--- src/rtl/sccu_ifetch.sv ---
// sccu_ifetch: multicycle instruction fetch for the single-cycle control unit.
// Three-state IDLE/FETCH/EXEC sequencer with an instruction register and a next-PC mux.
module sccu_ifetch #(
  parameter logic [31:0] RESET_PC = 32'h0000_0000
) (
  input  logic        clk,
  input  logic        rst,
  input  logic        run,
  output logic        imem_req,
  output logic [31:0] imem_addr,
  input  logic        imem_ack,
  input  logic [31:0] imem_rdata,
  input  logic [1:0]  pcsource,
  input  logic [31:0] rs_data,
  output logic [5:0]  op,
  output logic [5:0]  func,
  output logic [4:0]  rs,
  output logic [4:0]  rt,
  output logic [4:0]  rd,
  output logic [4:0]  sa,
  output logic [15:0] imm,
  output logic [31:0] pc,
  output logic [31:0] pc4,
  output logic        inst_valid,
  output logic [31:0] icount
);

  typedef enum logic [1:0] {
    IDLE  = 2'd0,
    FETCH = 2'd1,
    EXEC  = 2'd2
  } state_t;

  state_t      state;
  state_t      state_nx;
  logic [31:0] ir;
  logic [31:0] br_off;
  logic [31:0] next_pc;

  assign op   = ir[31:26];
  assign rs   = ir[25:21];
  assign rt   = ir[20:16];
  assign rd   = ir[15:11];
  assign sa   = ir[10:6];
  assign func = ir[5:0];
  assign imm  = ir[15:0];

  assign pc4       = pc + 32'd4;
  assign imem_addr = pc;

  // state register
  always_ff @(posedge clk) begin
    if (rst) state <= IDLE;
    else     state <= state_nx;
  end

  // next-state logic
  always_comb begin
    state_nx = state;
    unique case (state)
      IDLE:    if (run) state_nx = FETCH;
      FETCH:   if (imem_ack) state_nx = EXEC;
      EXEC:    state_nx = run ? FETCH : IDLE;
      default: state_nx = IDLE;
    endcase
  end

  // state-decoded outputs
  always_comb begin
    imem_req   = 1'b0;
    inst_valid = 1'b0;
    unique case (state)
      FETCH:   imem_req   = 1'b1;
      EXEC:    inst_valid = 1'b1;
      default: ;
    endcase
  end

  // next-PC select; only consumed on the EXEC closing edge
  always_comb begin
    br_off  = {{14{imm[15]}}, imm, 2'b00};
    next_pc = pc4;
    unique case (pcsource)
      2'b00: next_pc = pc4;
      2'b01: next_pc = pc4 + br_off;
      2'b10: next_pc = rs_data & 32'hFFFF_FFFC;
      2'b11: next_pc = {pc4[31:28], ir[25:0], 2'b00};
      default: next_pc = pc4;
    endcase
  end

  // pc / ir / retired-instruction counter
  always_ff @(posedge clk) begin
    if (rst) begin
      pc     <= RESET_PC;
      ir     <= 32'd0;
      icount <= 32'd0;
    end else begin
      if (state == FETCH && imem_ack)
        ir <= imem_rdata;
      if (state == EXEC) begin
        pc     <= next_pc;
        icount <= icount + 32'd1;
      end
    end
  end

endmodule
--- config.mk ---
export PLATFORM = asap7
export DESIGN_NAME = sccu_ifetch
export DESIGN_NICKNAME = d
export VERILOG_FILES = /design/src/rtl/sccu_ifetch.sv
export SDC_FILE = /design/constraint.sdc
export NUM_CORES = 1
export LEC_CHECK = 0
export ABC_AREA = 1
export BUFFER_PORTS_ARGS = -buffer_cell BUFx2_ASAP7_75t_R
export CAP_MARGIN = 0
export CORE_MARGIN = 2
export CORE_UTILIZATION = 42
export CORNER = BC
export CTS_CLUSTER_DIAMETER = 30
export DETAILED_ROUTE_END_ITERATION = 8
export HOLD_SLACK_MARGIN = 2.0
export PLACE_DENSITY = 0.75
export SKIP_LAST_GASP = 1
export SYNTH_ARGS = -nofsm -noshare
export SYNTH_HDL_FRONTEND = slang
export SYNTH_SLANG_ARGS = --single-unit
--- constraint.sdc ---
# times in ps, capacitances in fF
create_clock -name clk -period 310 [get_ports clk]
set_input_delay 77.5 -clock clk [delete_from_list [all_inputs] [get_ports clk]]
set_output_delay 77.5 -clock clk [all_outputs]
set_load 5 [all_outputs]
==> results of run 1 <==
## worst max path at each step
stage / cells after the start / to / start / slack (ps)
3_3_place_gp: 17 / imem_addr[29] / imem_addr[11] / -6
5_1_grt: 10 / pc4[24] / imem_addr[12] / -36
2_1_floorplan: 14 / imem_addr[21] / imem_addr[2] / -19
4_1_cts: 9 / pc4[22] / imem_addr[12] / -29
6_report: 9 / pc4[31] / imem_addr[8] / -29
3_5_place_dp: 18 / imem_addr[26] / imem_addr[8] / -7
## power by group
part | internal (mW) | switching [mW]
registers | 0.485 | 0.0156
clock network | 0.209 | 0.195
logic | 0.163 | 0.224
## metal layers
layer  track usage, %  vias up  share of wire, %
M5              3.719       14               5.7
M1                  -     4810                 -
M3              21.30      923                49
M4              3.850      209                14
M6                  0       12             0.047
M2              20.84     6562                31
M7                  0        -                 0
## Yosys cell counts (2+ instances only)
| library cell | instances | area [sq um] |
|---|---|---|
| AND5x1_ASAP7_75t_R | 4 | 0.4666 |
| AOI22x1_ASAP7_75t_R | 4 | 0.5832 |
| INVx1_ASAP7_75t_R | 212 | 9.273 |
| NAND2x2_ASAP7_75t_R | 13 | 1.895 |
| NAND3x1_ASAP7_75t_R | 25 | 4.010 |
| BUFx2_ASAP7_75t_R | 88 | 6.415 |
| DFFHQNx1_ASAP7_75t_R | 96 | 27.99 |
| AO22x1_ASAP7_75t_R | 2 | 0.2624 |
| AOI21x1_ASAP7_75t_R | 87 | 10.15 |
| OR4x1_ASAP7_75t_R | 4 | 0.4082 |
| MAJx2_ASAP7_75t_R | 2 | 0.2624 |
| AO21x1_ASAP7_75t_R | 72 | 6.299 |
| NOR2x2_ASAP7_75t_R | 10 | 1.458 |
| XOR2x2_ASAP7_75t_R | 29 | 4.651 |
| AOI221x1_ASAP7_75t_R | 7 | 1.429 |
| OA211x2_ASAP7_75t_R | 44 | 5.132 |
| XOR2x1_ASAP7_75t_R | 2 | 0.3499 |
| NOR3x1_ASAP7_75t_R | 5 | 0.8019 |
| OAI21x1_ASAP7_75t_R | 85 | 9.914 |
| AND2x2_ASAP7_75t_R | 26 | 2.274 |
| INVx2_ASAP7_75t_R | 12 | 0.6998 |
| BUFx8_ASAP7_75t_R | 2 | 0.3499 |
| AND4x1_ASAP7_75t_R | 5 | 0.5103 |
| AND3x1_ASAP7_75t_R | 30 | 2.624 |
| OR2x2_ASAP7_75t_R | 2 | 0.1750 |
| AOI211x1_ASAP7_75t_R | 2 | 0.3499 |
| AO221x1_ASAP7_75t_R | 14 | 2.041 |
| OA21x2_ASAP7_75t_R | 55 | 5.613 |
| NAND2x1_ASAP7_75t_R | 156 | 13.65 |
| NOR2x1_ASAP7_75t_R | 136 | 11.90 |
## sequential cells by signal, indices dropped and copies added, names as in the netlist
register	count
ir	32
icount	32
imem_addr	30
state	2
## area by class of cell
| class | count | area, sq um | share of cell area (%) |
|---|---|---|---|
| clock inverters | 4 | 0.8165 | 0.4503 |
| repair buffers | 499 | 43.59 | 24.04 |
| tie cells | 6 | 0.2624 | 0.1447 |
| clock buffers | 12 | 2.231 | 1.230 |
| multi-input cells | 829 | 92.22 | 50.86 |
| inverters | 224 | 10.38 | 5.725 |
| well taps | 130 | 3.791 | 2.091 |
| flip-flops and latches | 96 | 28.02 | 15.46 |
## logic make-up after synthesis
| logic type | after synthesis | synth area share, % |
|---|---|---|
| xor gates and xnor gates | 32 | 3.849 |
| DFF | 96 | 20.88 |
| AOI/OAI and AO/OA | 374 | 31.42 |
| and+or+nand+nor | 420 | 30.40 |
| buffers and inverters | 319 | 13.07 |
| adders and majority gates | 3 | 0.3480 |
| other | 1 | 0.03262 |
## worst max-delay path, delay by kind of cell, from the launching register on
| family | cells | cell delay [ps] |
|---|---|---|
| AND/OR/NAND/NOR | 6 | 94 |
| flip-flops | 1 | 51 |
| buffers and inverters | 2 | 33 |
| XOR/XNOR | 1 | 29 |
## per-stage QoR
step / setup TNS, ps / power [mW] / util, % / area (sq um) / worst slack, ps
floorplan: -285.7 / 0.7737 / - / 134.5 / -19.38
CTS: -612.5 / 1.277 / 56.43 / 175.9 / -28.92
finish: -548.7 / 1.291 / 58.15 / 181.3 / -28.91
detailed placement: -53.86 / 0.8712 / 52.52 / 163.7 / -7.238
global placement: -23.29 / 0.8687 / 52.52 / 163.7 / -5.715
global route: -935.3 / 1.321 / 58.15 / 181.3 / -35.57
## repair_timing
item / 4_1_cts / 5_1_grt
hold buffers: 0 / 0
resized for setup: 112 / 61
pin swaps: 90 / 95
endpoints found under the setup margin: 37 / 47
setup buffers: 63 / 37
gates cloned: 0 / 0
==> tab_implementation.tex, run 1 <==
\begin{tabular}{lr}
\hline
Metric & Value \\
\hline
\multicolumn{2}{l}{\textbf{Timing}} \\
Worst hold slack across all endpoints & 40.40 ps \\
Unrepaired setup endpoints after global routing & yes \\
Final Critical Period & 338.9 ps \\
Portion of the clock cycle consumed by the worst path in the final layout & 109.3\% \\
\# setup viols final & 38 \\
Worst setup margin & -28.91 ps \\
Highest attainable clock frequency & 2951 MHz \\
Worst slew margin relative to its limit & 65.26\% \\
Final number of hold-violating endpoints & 0 \\
Worst slew pin tran & 111.2 ps \\
Worst Skew & 4.439 ps \\
Final-report max-slew violation count & 0 \\
\multicolumn{2}{l}{\textbf{Flow run}} \\
Number of violations of the max-capacitance limit & 0 \\
\multicolumn{2}{l}{\textbf{Worst setup path}} \\
Reg2reg end & imem\_addr[24] \\
Cell breakdown of the critical path & NOR2x1 -> NAND2x1 -> BUFx3 -> NOR3x2 -> NAND2x2 -> NOR2x1 -> NAND2x2 -> XOR2x2 -> BUFx6f \\
Worst R2R Setup Slack & -17 ps \\
Critical path required time & 233 ps \\
Maximum fanout along the worst path & 4 \\
Maximum single-stage delay on the critical path & 51 ps \\
FF-to-FF path depth & 19 \\
Reg-to-reg critical path startpoint & imem\_addr[8] \\
Critical Path Start Type & flip-flop \\
Arrival time at the worst endpoint & 261 ps \\
CP endpoint kind & output pin \\
CP max stage cell & DFFHQNx1\_ASAP7\_75t\_R \\
Critical path class & flip-flop to output pin \\
\multicolumn{2}{l}{\textbf{Clock network}} \\
Skew-Pair Late Insertion Delay & 52 ps \\
Clock tree from TritonCTS & built \\
Number of buffers added by the clock tree synthesis step & 9 \\
Maximum number of buffers from clock root to sink & 2 \\
Register clock-pin slew on the reported worst setup and hold paths & 25 ps \\
CTS sink cnt & 96 \\
Total number of H-tree levels & 3 \\
Master cell of the clock root buffer & BUFx4\_ASAP7\_75t\_R \\
\multicolumn{2}{l}{\textbf{Floorplanning}} \\
Die outline width & 21.87 microns \\
I/O pin total & 248 \\
Cell Rows & 65 \\
Die Outline Area & 478.2 sq um \\
Effective utilization at floorplan & 43.00\% \\
Die height & 21.87 microns \\
Placeable core region & 311.8 sq um \\
\multicolumn{2}{l}{\textbf{Placement}} \\
Post-detailed-placement half-perimeter wirelength & 3.354 mm \\
Count of buffers from port buffering & 239 \\
Final GP Congestion & 0.6068 \\
Cell total after placement & 1694 \\
\multicolumn{2}{l}{\textbf{Cells and area}} \\
Ratio of cells with drive above 1 in the final layout & 47.31\% \\
Fill cells & 1482 \\
Number of diodes added for antenna fixing & 0 \\
Relative area change from synthesis to final layout & 35.23\% \\
Final instance count without filler cells & 1800 \\
Most common cell after layout, fill and taps aside & BUFx3\_ASAP7\_75t\_R \\
Nets & 1736 \\
Commonest cells after routing, fill and taps aside & BUFx3\_ASAP7\_75t\_R, BUFx2\_ASAP7\_75t\_R, INVx1\_ASAP7\_75t\_R \\
\multicolumn{2}{l}{\textbf{Route}} \\
M4 Routed Length & 573 microns \\
Total via count after detailed routing & 12530 \\
WL per Instance & 2.352 microns \\
M3 Wirelength & 2.082 mm \\
Routed Antenna Nets & 0 \\
Detailed-router iteration count before antenna repair & 4 \\
Sum of routed wire segments on M2 & 1.333 mm \\
Starting DRC count in detailed routing & 189 \\
Routed wire length & 4.234 mm \\
Post-detailed-route DRC marker count & 0 \\
Avg Vias per Cell & 6.961 \\
\multicolumn{2}{l}{\textbf{Power}} \\
Static leakage & 137.9 nW \\
P per Cell Area & 7120 nW/um\^{}2 \\
Maximum ir drop on the vdd rail & 0.003185 V \\
\multicolumn{2}{l}{\textbf{Min path}} \\
Depth of the worst hold-timing path & 3 \\
Min-Delay Path Class & input port to flip-flop \\
End of the worst hold path & imem\_addr[26] \\
Worst Hold Launch & rs\_data[26] \\
\multicolumn{2}{l}{\textbf{Synth}} \\
Warnings from Yosys & 1 \\
Synthesized cell area & 134.1 sq um \\
Count of cell types in the netlist & 44 \\
Post-synthesis sequential element count & 96 \\
Dominant synthesized flop cell & DFFHQNx1\_ASAP7\_75t\_R \\
Mapped Cells & 1245 \\
Fraction of synthesis flops using an asynchronous set or reset pin & 0\% \\
Synth Area per Inst & 0.1077 sq um \\
Sequential fraction of the synthesis area & 20.88\% \\
\multicolumn{2}{l}{\textbf{Global route}} \\
Remaining global-route overflow & 0 \\
First-pass GRT wire length & 6.225 mm \\
Aggregate global-route resource usage & 10.23\% \\
Number of global-route vias before repair & 11620 \\
Largest net degree at the start of global routing & 46 \\
\multicolumn{2}{l}{\textbf{Outcome}} \\
Failing checks & negative setup slack \\
Outcome & finished with violations \\
\hline
\end{tabular}
Note: power is estimated with default switching activity, not from simulation.
==> run 2, diff against run 1 <==
Settings changed: CORE_UTILIZATION 42 to 51, PLACE_DENSITY 0.75 to 0.87, SLEW_MARGIN set to 30.
==> run 2 against run 1 <==
Final cell count fell by 1.8%. Sequential cell count did not move. Sequential share of layout area grew 0.26 points. The flow still finishes with violations (negative setup slack). Maximum frequency decreased by 2.2%. Largest cell class unchanged. Sequential power is essentially flat.
==> tab_implementation.tex, run 2 (synthesis results as in run 1) <==
\begin{tabular}{lr}
\hline
Metric & Value \\
\hline
\multicolumn{2}{l}{\textbf{Floorplanning}} \\
Die Outline Area & 408.6 sq um (-15\%) \\
Effective utilization at floorplan & 52.13\% (+9.1 points) \\
I/O pin total & 248 (unchanged) \\
Placeable core region & 257.2 sq um (-18\%) \\
Cell Rows & 59 (-9.2\%) \\
Die height & 20.21 microns (-7.6\%) \\
Die outline width & 20.21 microns (-7.6\%) \\
\multicolumn{2}{l}{\textbf{Outcome}} \\
Outcome & finished with violations \\
Failing checks & negative setup slack \\
\multicolumn{2}{l}{\textbf{Timing}} \\
Worst slew pin tran & 104.2 ps (-6.971 ps) \\
Final Critical Period & 346.7 ps (+7.741 ps) \\
Unrepaired setup endpoints after global routing & yes \\
Portion of the clock cycle consumed by the worst path in the final layout & 111.8\% (+2.5 points) \\
Worst Skew & 5.636 ps (+1.197 ps) \\
\# setup viols final & 45 (+18\%) \\
Worst slew margin relative to its limit & 67.44\% (+2.2 points) \\
Highest attainable clock frequency & 2885 MHz (-2.2\%) \\
Final number of hold-violating endpoints & 0 (unchanged) \\
Worst hold slack across all endpoints & 40.80 ps (+0.4057 ps) \\
Final-report max-slew violation count & 0 (unchanged) \\
Worst setup margin & -36.65 ps (-7.741 ps) \\
\multicolumn{2}{l}{\textbf{Placement}} \\
Count of buffers from port buffering & 239 (unchanged) \\
Final GP Congestion & 0.6291 (+3.7\%) \\
Area after detailed placement & 161.0 sq um (-1.7\%) \\
Post-detailed-placement half-perimeter wirelength & 3.263 mm (-2.7\%) \\
\multicolumn{2}{l}{\textbf{Route}} \\
Starting DRC count in detailed routing & 259 (+37\%) \\
M3 Wirelength & 2.328 mm (+12\%) \\
WL per Instance & 2.675 microns (+14\%) \\
M4 Routed Length & 814 microns (+42\%) \\
Routed Antenna Nets & 0 (unchanged) \\
Avg Vias per Cell & 7.589 (+9.0\%) \\
Post-detailed-route DRC marker count & 0 (unchanged) \\
Detailed-router iteration count before antenna repair & 6 (+2) \\
Routed wire length & 4.726 mm (+12\%) \\
Sum of routed wire segments on M2 & 1.261 mm (-5.4\%) \\
Total via count after detailed routing & 13410 (+7.0\%) \\
\multicolumn{2}{l}{\textbf{Power}} \\
P per Cell Area & 6880 nW/um\^{}2 (-3.4\%) \\
Final Total Pwr & 1.226 mW (-5.1\%) \\
Static leakage & 135.1 nW (-2.1\%) \\
Maximum ir drop on the vdd rail & 0.004098 V (+29\%) \\
\multicolumn{2}{l}{\textbf{Worst setup path}} \\
Critical path required time & 233 ps (about the same) \\
CP endpoint kind & output pin \\
End of the critical path & pc4[30] \\
Worst R2R Setup Slack & -36 ps (-19 ps) \\
Critical Path Start Type & flip-flop \\
Maximum fanout along the worst path & 4 (unchanged) \\
Worst setup path start & imem\_addr[21] \\
Critical path class & flip-flop to output pin \\
Reg-to-reg critical path startpoint & imem\_addr[5] \\
FF-to-FF path depth & 20 (+1) \\
Arrival time at the worst endpoint & 269 ps (+8 ps) \\
Reg2reg end & imem\_addr[16] \\
\multicolumn{2}{l}{\textbf{Global route}} \\
Largest net degree at the start of global routing & 35 (-24\%) \\
Aggregate global-route resource usage & 12.48\% (+2.2 points) \\
Number of global-route vias before repair & 12070 (+3.9\%) \\
First-pass GRT wire length & 6.497 mm (+4.4\%) \\
Remaining global-route overflow & 0 (unchanged) \\
\multicolumn{2}{l}{\textbf{Min path}} \\
Min-Delay Path Class & input port to flip-flop \\
\multicolumn{2}{l}{\textbf{Cells and area}} \\
Relative area change from synthesis to final layout & 32.88\% \\
Most common cell after layout, fill and taps aside & BUFx2\_ASAP7\_75t\_R \\
Final Instance Area & 178.2 sq um (-1.7\%) \\
Number of diodes added for antenna fixing & 0 (unchanged) \\
Ratio of cells with drive above 1 in the final layout & 46.39\% (-0.91 points) \\
Nets & 1715 (-1.2\%) \\
Commonest cells after routing, fill and taps aside & BUFx2\_ASAP7\_75t\_R, BUFx3\_ASAP7\_75t\_R, INVx1\_ASAP7\_75t\_R \\
Fill cells & 1079 (-27\%) \\
\multicolumn{2}{l}{\textbf{Clock network}} \\
Maximum number of buffers from clock root to sink & 2 (unchanged) \\
Clock tree from TritonCTS & built \\
Master cell of the clock root buffer & BUFx4\_ASAP7\_75t\_R \\
Skew-Pair Late Insertion Delay & 54 ps (+2 ps) \\
Register clock-pin slew on the reported worst setup and hold paths & 27 ps (+2 ps) \\
Number of buffers added by the clock tree synthesis step & 9 (unchanged) \\
CTS sink cnt & 96 (unchanged) \\
Total number of H-tree levels & 3 (unchanged) \\
\multicolumn{2}{l}{\textbf{Flow run}} \\
Number of violations of the max-capacitance limit & 0 (unchanged) \\
\hline
\end{tabular}
==> run 2: where the power goes <==
part | total (mW) | leakage (nW) | switching [mW] | internal, mW
combinational | 0.380 | 117 | 0.225 | 0.156
sequential | 0.502 | 15.8 | 0.0165 | 0.485
clock | 0.344 | 1.76 | 0.205 | 0.138
==> run 2: how the worst min path moves through the flow <==
stage | startpoint | end | slack (ps) | cells after the start
after floorplan | icount[31] | icount[31] | 40 | 1
after global placement | icount[31] | icount[31] | 41 | 1
after detailed placement | icount[31] | icount[31] | 42 | 1
after CTS | rs_data[21] | imem_addr[21] | 39 | 3
after global routing | imem_rdata[1] | ir[1] | 39 | 2
final | rs_data[22] | imem_addr[22] | 41 | 3
==> run 2: metrics by stage <==
step,utilization [%],TNS [ps],cells,worst slack [ps]
floorplan,-,-285.7,1250,-19.38
global placement,62.61,-39.23,1655,-7.858
detailed placement,62.61,-88.73,1655,-10.68
CTS,67.85,-637.2,1744,-26.97
global route,69.27,-1315,1767,-41.07
finish,69.27,-1049,1767,-36.65
==> run 2: layout make-up <==
| cell class | count | area (sq um) | area share [%] |
|---|---|---|---|
| multi-input combinational | 829 | 91.96 | 51.61 |
| clock inverter | 5 | 0.8311 | 0.4664 |
| timing repair buffer | 478 | 41.84 | 23.49 |
| tie | 6 | 0.2624 | 0.1473 |
| tap | 118 | 3.441 | 1.931 |
| inverter | 224 | 10.35 | 5.810 |
| clock buffer | 11 | 1.473 | 0.8265 |
| sequential | 96 | 28.01 | 15.72 |
==> run 2: worst max-delay path, cell delays in order, from the launching register on <==
cell                  delay [ps]
DFFHQNx1_ASAP7_75t_R          56
NOR2x1_ASAP7_75t_R            21
NAND2x1_ASAP7_75t_R           15
NOR2x1_ASAP7_75t_R            18
INVx2_ASAP7_75t_R             13
NOR2x2_ASAP7_75t_R            17
BUFx6f_ASAP7_75t_R            18
NAND2x2_ASAP7_75t_R           12
NOR2x2_ASAP7_75t_R            10
NOR2x1_ASAP7_75t_R            12
BUFx3_ASAP7_75t_R             19
==> run 2: routing by layer <==
metal  part of all wire, %  vias up  global-route usage, %
M1                       -     4769                      -
M2                      27     6916                  23.51
M3                      49     1395                  26.41
M4                      17      320                  6.342
M5                     6.5        7                  4.389
M6                    0.17        3                      0
M7                    0.15        -                      0
==> run 2: repair_timing <==
action                                  in CTS  in global routing
gates cloned                                 0                  0
pin swaps                                   97                 69
endpoints found under the setup margin      38                 47
endpoints found under the hold margin        0                  0
setup buffers                               77                 28
hold buffers                                 0                  0
gates resized for setup                    121                 42
==> run 3, diff against run 2 <==
Settings changed: CORE_UTILIZATION 51 to 58, PLACE_DENSITY 0.87 to 0.93.
Clock period 310 ps to 420 ps, I/O delays scaled along.
==> run 3 against run 2 <==
The run now ends clean. Utilization fell by 2.1 points. Sequential share of layout area rose by 2.8 points. Total power fell by 28%. Clock-buffer cell count rose by 3. Sequential cell count did not move. Global-route usage fell by 1.0 points. Combinational power fell by 39%. Critical path type unchanged. Critical endpoint is now pc4[31]. Largest power group unchanged.
==> tab_implementation.tex, run 3 (synthesis results as in run 1) <==
\begin{tabular}{lr}
\hline
Metric & Value \\
\hline
\multicolumn{2}{l}{\textbf{Floorplanning}} \\
I/O pin total & 248 (unchanged) \\
Placeable core region & 224.5 sq um (-13\%) \\
Cell Rows & 55 (-6.8\%) \\
Die height & 19.20 microns (-5.0\%) \\
Effective utilization at floorplan & 59.71\% (+7.6 points) \\
Die outline width & 19.20 microns (-5.0\%) \\
Die Outline Area & 368.8 sq um (-9.7\%) \\
\multicolumn{2}{l}{\textbf{Cells and area}} \\
Ratio of cells with drive above 1 in the final layout & 32.68\% (-14 points) \\
Relative area change from synthesis to final layout & 12.56\% \\
Number of diodes added for antenna fixing & 0 (unchanged) \\
Most common cell after layout, fill and taps aside & BUFx2\_ASAP7\_75t\_R \\
Commonest cells after routing, fill and taps aside & BUFx2\_ASAP7\_75t\_R, INVx1\_ASAP7\_75t\_R, NAND2x1\_ASAP7\_75t\_R \\
Nets & 1487 (-13\%) \\
\multicolumn{2}{l}{\textbf{Placement}} \\
Final GP Congestion & 0.5955 (-5.3\%) \\
Pre-CTS WS & 58.31 ps (+68.99 ps) \\
Count of buffers from port buffering & 239 (unchanged) \\
Post-detailed-placement half-perimeter wirelength & 3.029 mm (-7.1\%) \\
\multicolumn{2}{l}{\textbf{Clock network}} \\
Total number of H-tree levels & 3 (unchanged) \\
Number of buffers added by the clock tree synthesis step & 9 (unchanged) \\
Register clock-pin slew on the reported worst setup and hold paths & 22 ps (-4 ps) \\
Clock tree from TritonCTS & built \\
Skew-Pair Late Insertion Delay & 51 ps (-3 ps) \\
CTS sink cnt & 96 (unchanged) \\
Buffers inserted during post-CTS setup optimization & 0 (-100\%) \\
Maximum number of buffers from clock root to sink & 2 (unchanged) \\
Master cell of the clock root buffer & BUFx4\_ASAP7\_75t\_R \\
\multicolumn{2}{l}{\textbf{Worst setup path}} \\
Critical path class & flip-flop to output pin \\
CP endpoint kind & output pin \\
Maximum fanout along the worst path & 7 (+3) \\
Critical Path Start Type & flip-flop \\
Critical path required time & 315 ps (+82 ps) \\
Maximum single-stage delay on the critical path & 57 ps (about the same) \\
Cell occurring most often along the worst timing path & NAND2x1\_ASAP7\_75t\_R \\
Arrival time at the worst endpoint & 302 ps (+32 ps) \\
CP max stage cell & DFFHQNx2\_ASAP7\_75t\_R \\
Cell breakdown of the critical path & NOR2x2 -> NAND2x2 -> NOR3x2 -> NAND2x1 -> NOR2x1 -> NAND2x1 -> XOR2x2 -> BUFx2 \\
\multicolumn{2}{l}{\textbf{Global route}} \\
Number of global-route vias before repair & 10490 (-13\%) \\
Largest net degree at the start of global routing & 49 (+40\%) \\
First-pass GRT wire length & 5.428 mm (-16\%) \\
Remaining global-route overflow & 0 (unchanged) \\
Aggregate global-route resource usage & 11.47\% (-1.0 points) \\
\multicolumn{2}{l}{\textbf{Timing}} \\
Highest attainable clock frequency & 2460 MHz \\
\# setup viols final & 0 (-100\%) \\
Worst Skew & 3.998 ps (-1.637 ps) \\
Worst slew margin relative to its limit & 48.52\% (-19 points) \\
Final-report max-slew violation count & 0 (unchanged) \\
Final Critical Period & 406.6 ps \\
Portion of the clock cycle consumed by the worst path in the final layout & 96.80\% \\
Worst setup margin & 13.44 ps (+50.09 ps) \\
Unrepaired setup endpoints after global routing & no \\
Worst slew pin tran & 164.8 ps (+60.55 ps) \\
Final number of hold-violating endpoints & 0 (unchanged) \\
Summed negative setup slack over all endpoints & 0 ps (+1049 ps) \\
\multicolumn{2}{l}{\textbf{Outcome}} \\
Outcome & finished clean \\
\multicolumn{2}{l}{\textbf{Power}} \\
Static leakage & 96.85 nW (-28\%) \\
Maximum ir drop on the vdd rail & 0.002003 V (-51\%) \\
P per Cell Area & 5819 nW/um\^{}2 (-15\%) \\
\multicolumn{2}{l}{\textbf{Route}} \\
WL per Instance & 2.349 microns (-12\%) \\
Routed Antenna Nets & 0 (unchanged) \\
Detailed-router iteration count before antenna repair & 6 (unchanged) \\
Avg Vias per Cell & 7.361 (-3.0\%) \\
Routed wire length & 3.594 mm (-24\%) \\
Post-detailed-route DRC marker count & 0 (unchanged) \\
Total via count after detailed routing & 11260 (-16\%) \\
Starting DRC count in detailed routing & 190 (-27\%) \\
\multicolumn{2}{l}{\textbf{Flow run}} \\
Number of violations of the max-capacitance limit & 0 (unchanged) \\
\multicolumn{2}{l}{\textbf{Min path}} \\
Min-Delay Path Class & flip-flop to flip-flop \\
\hline
\end{tabular}
run 3: cell types whose count changed in the layout (fill, tap and decap cells not counted), sizes merged:
cell and change:
CKINVDC -1, INV -3, BUF -225
run 3: metrics by stage:
stage | instance area [sq um] | utilization, % | hold slack [ps] | power (mW) | instances
after floorplan | 134.3 | - | 39.82 | 0.5707 | 1250
after global placement | 148.5 | 66.12 | 40.90 | 0.6138 | 1515
after detailed placement | 148.5 | 66.12 | 41.43 | 0.6162 | 1515
after CTS | 150.9 | 67.21 | 41.67 | 0.8782 | 1530
after global routing | 150.9 | 67.21 | 42.57 | 0.8963 | 1530
final | 150.9 | 67.21 | 41.86 | 0.8782 | 1530
run 3: power by group:
group          total [mW]  internal, mW  switching [mW]
Combinational       0.232        0.0862           0.146
Clock               0.275         0.152           0.123
Sequential          0.372         0.358          0.0136
run 3: worst paths after layout:
path                                    from  cells after the start       endpoint  slack [ps]
worst min register to register    icount[31]                      1     icount[31]          42
worst max-delay path            imem_addr[2]                      8        pc4[31]          13
worst min-delay path              icount[31]                      1     icount[31]          42
worst max register to register  imem_addr[2]                     18  imem_addr[27]          60
run 3: critical path, delay by kind of cell, from the launching register on:
kind / cells / cell delay [ps]
DFF: 1 / 57
buffers and inverters: 1 / 20
xor gates and xnor gates: 1 / 32
and+or+nand+nor: 6 / 136
run 3: layer usage:
| layer | up-vias | GRT usage [%] | wire, microns |
|---|---|---|---|
| M3 | 933 | 24.06 | 1743 |
| M1 | 4316 | - | - |
| M7 | - | 0 | 0 |
| M6 | 0 | 0 | 0 |
| M4 | 202 | 5.281 | 557 |
| M2 | 5811 | 22.83 | 1094 |
| M5 | 0 | 3.589 | 199 |
run 3: layout make-up:
| class | instances | area [sq um] |
|---|---|---|
| inverter | 224 | 9.973 |
| clock buffer | 14 | 2.333 |
| tap | 110 | 3.208 |
| multi-input combinational | 829 | 88.57 |
| tie | 6 | 0.2624 |
| timing repair buffer | 250 | 18.44 |
| clock inverter | 1 | 0.1166 |
| sequential | 96 | 28.01 |
| fill | 1157 | 73.61 |
run 3: what timing repair did:
action                     in CTS  in global routing
resized for setup               0                  1
hold buffers                    0                  0
setup endpoints to repair       0                  4
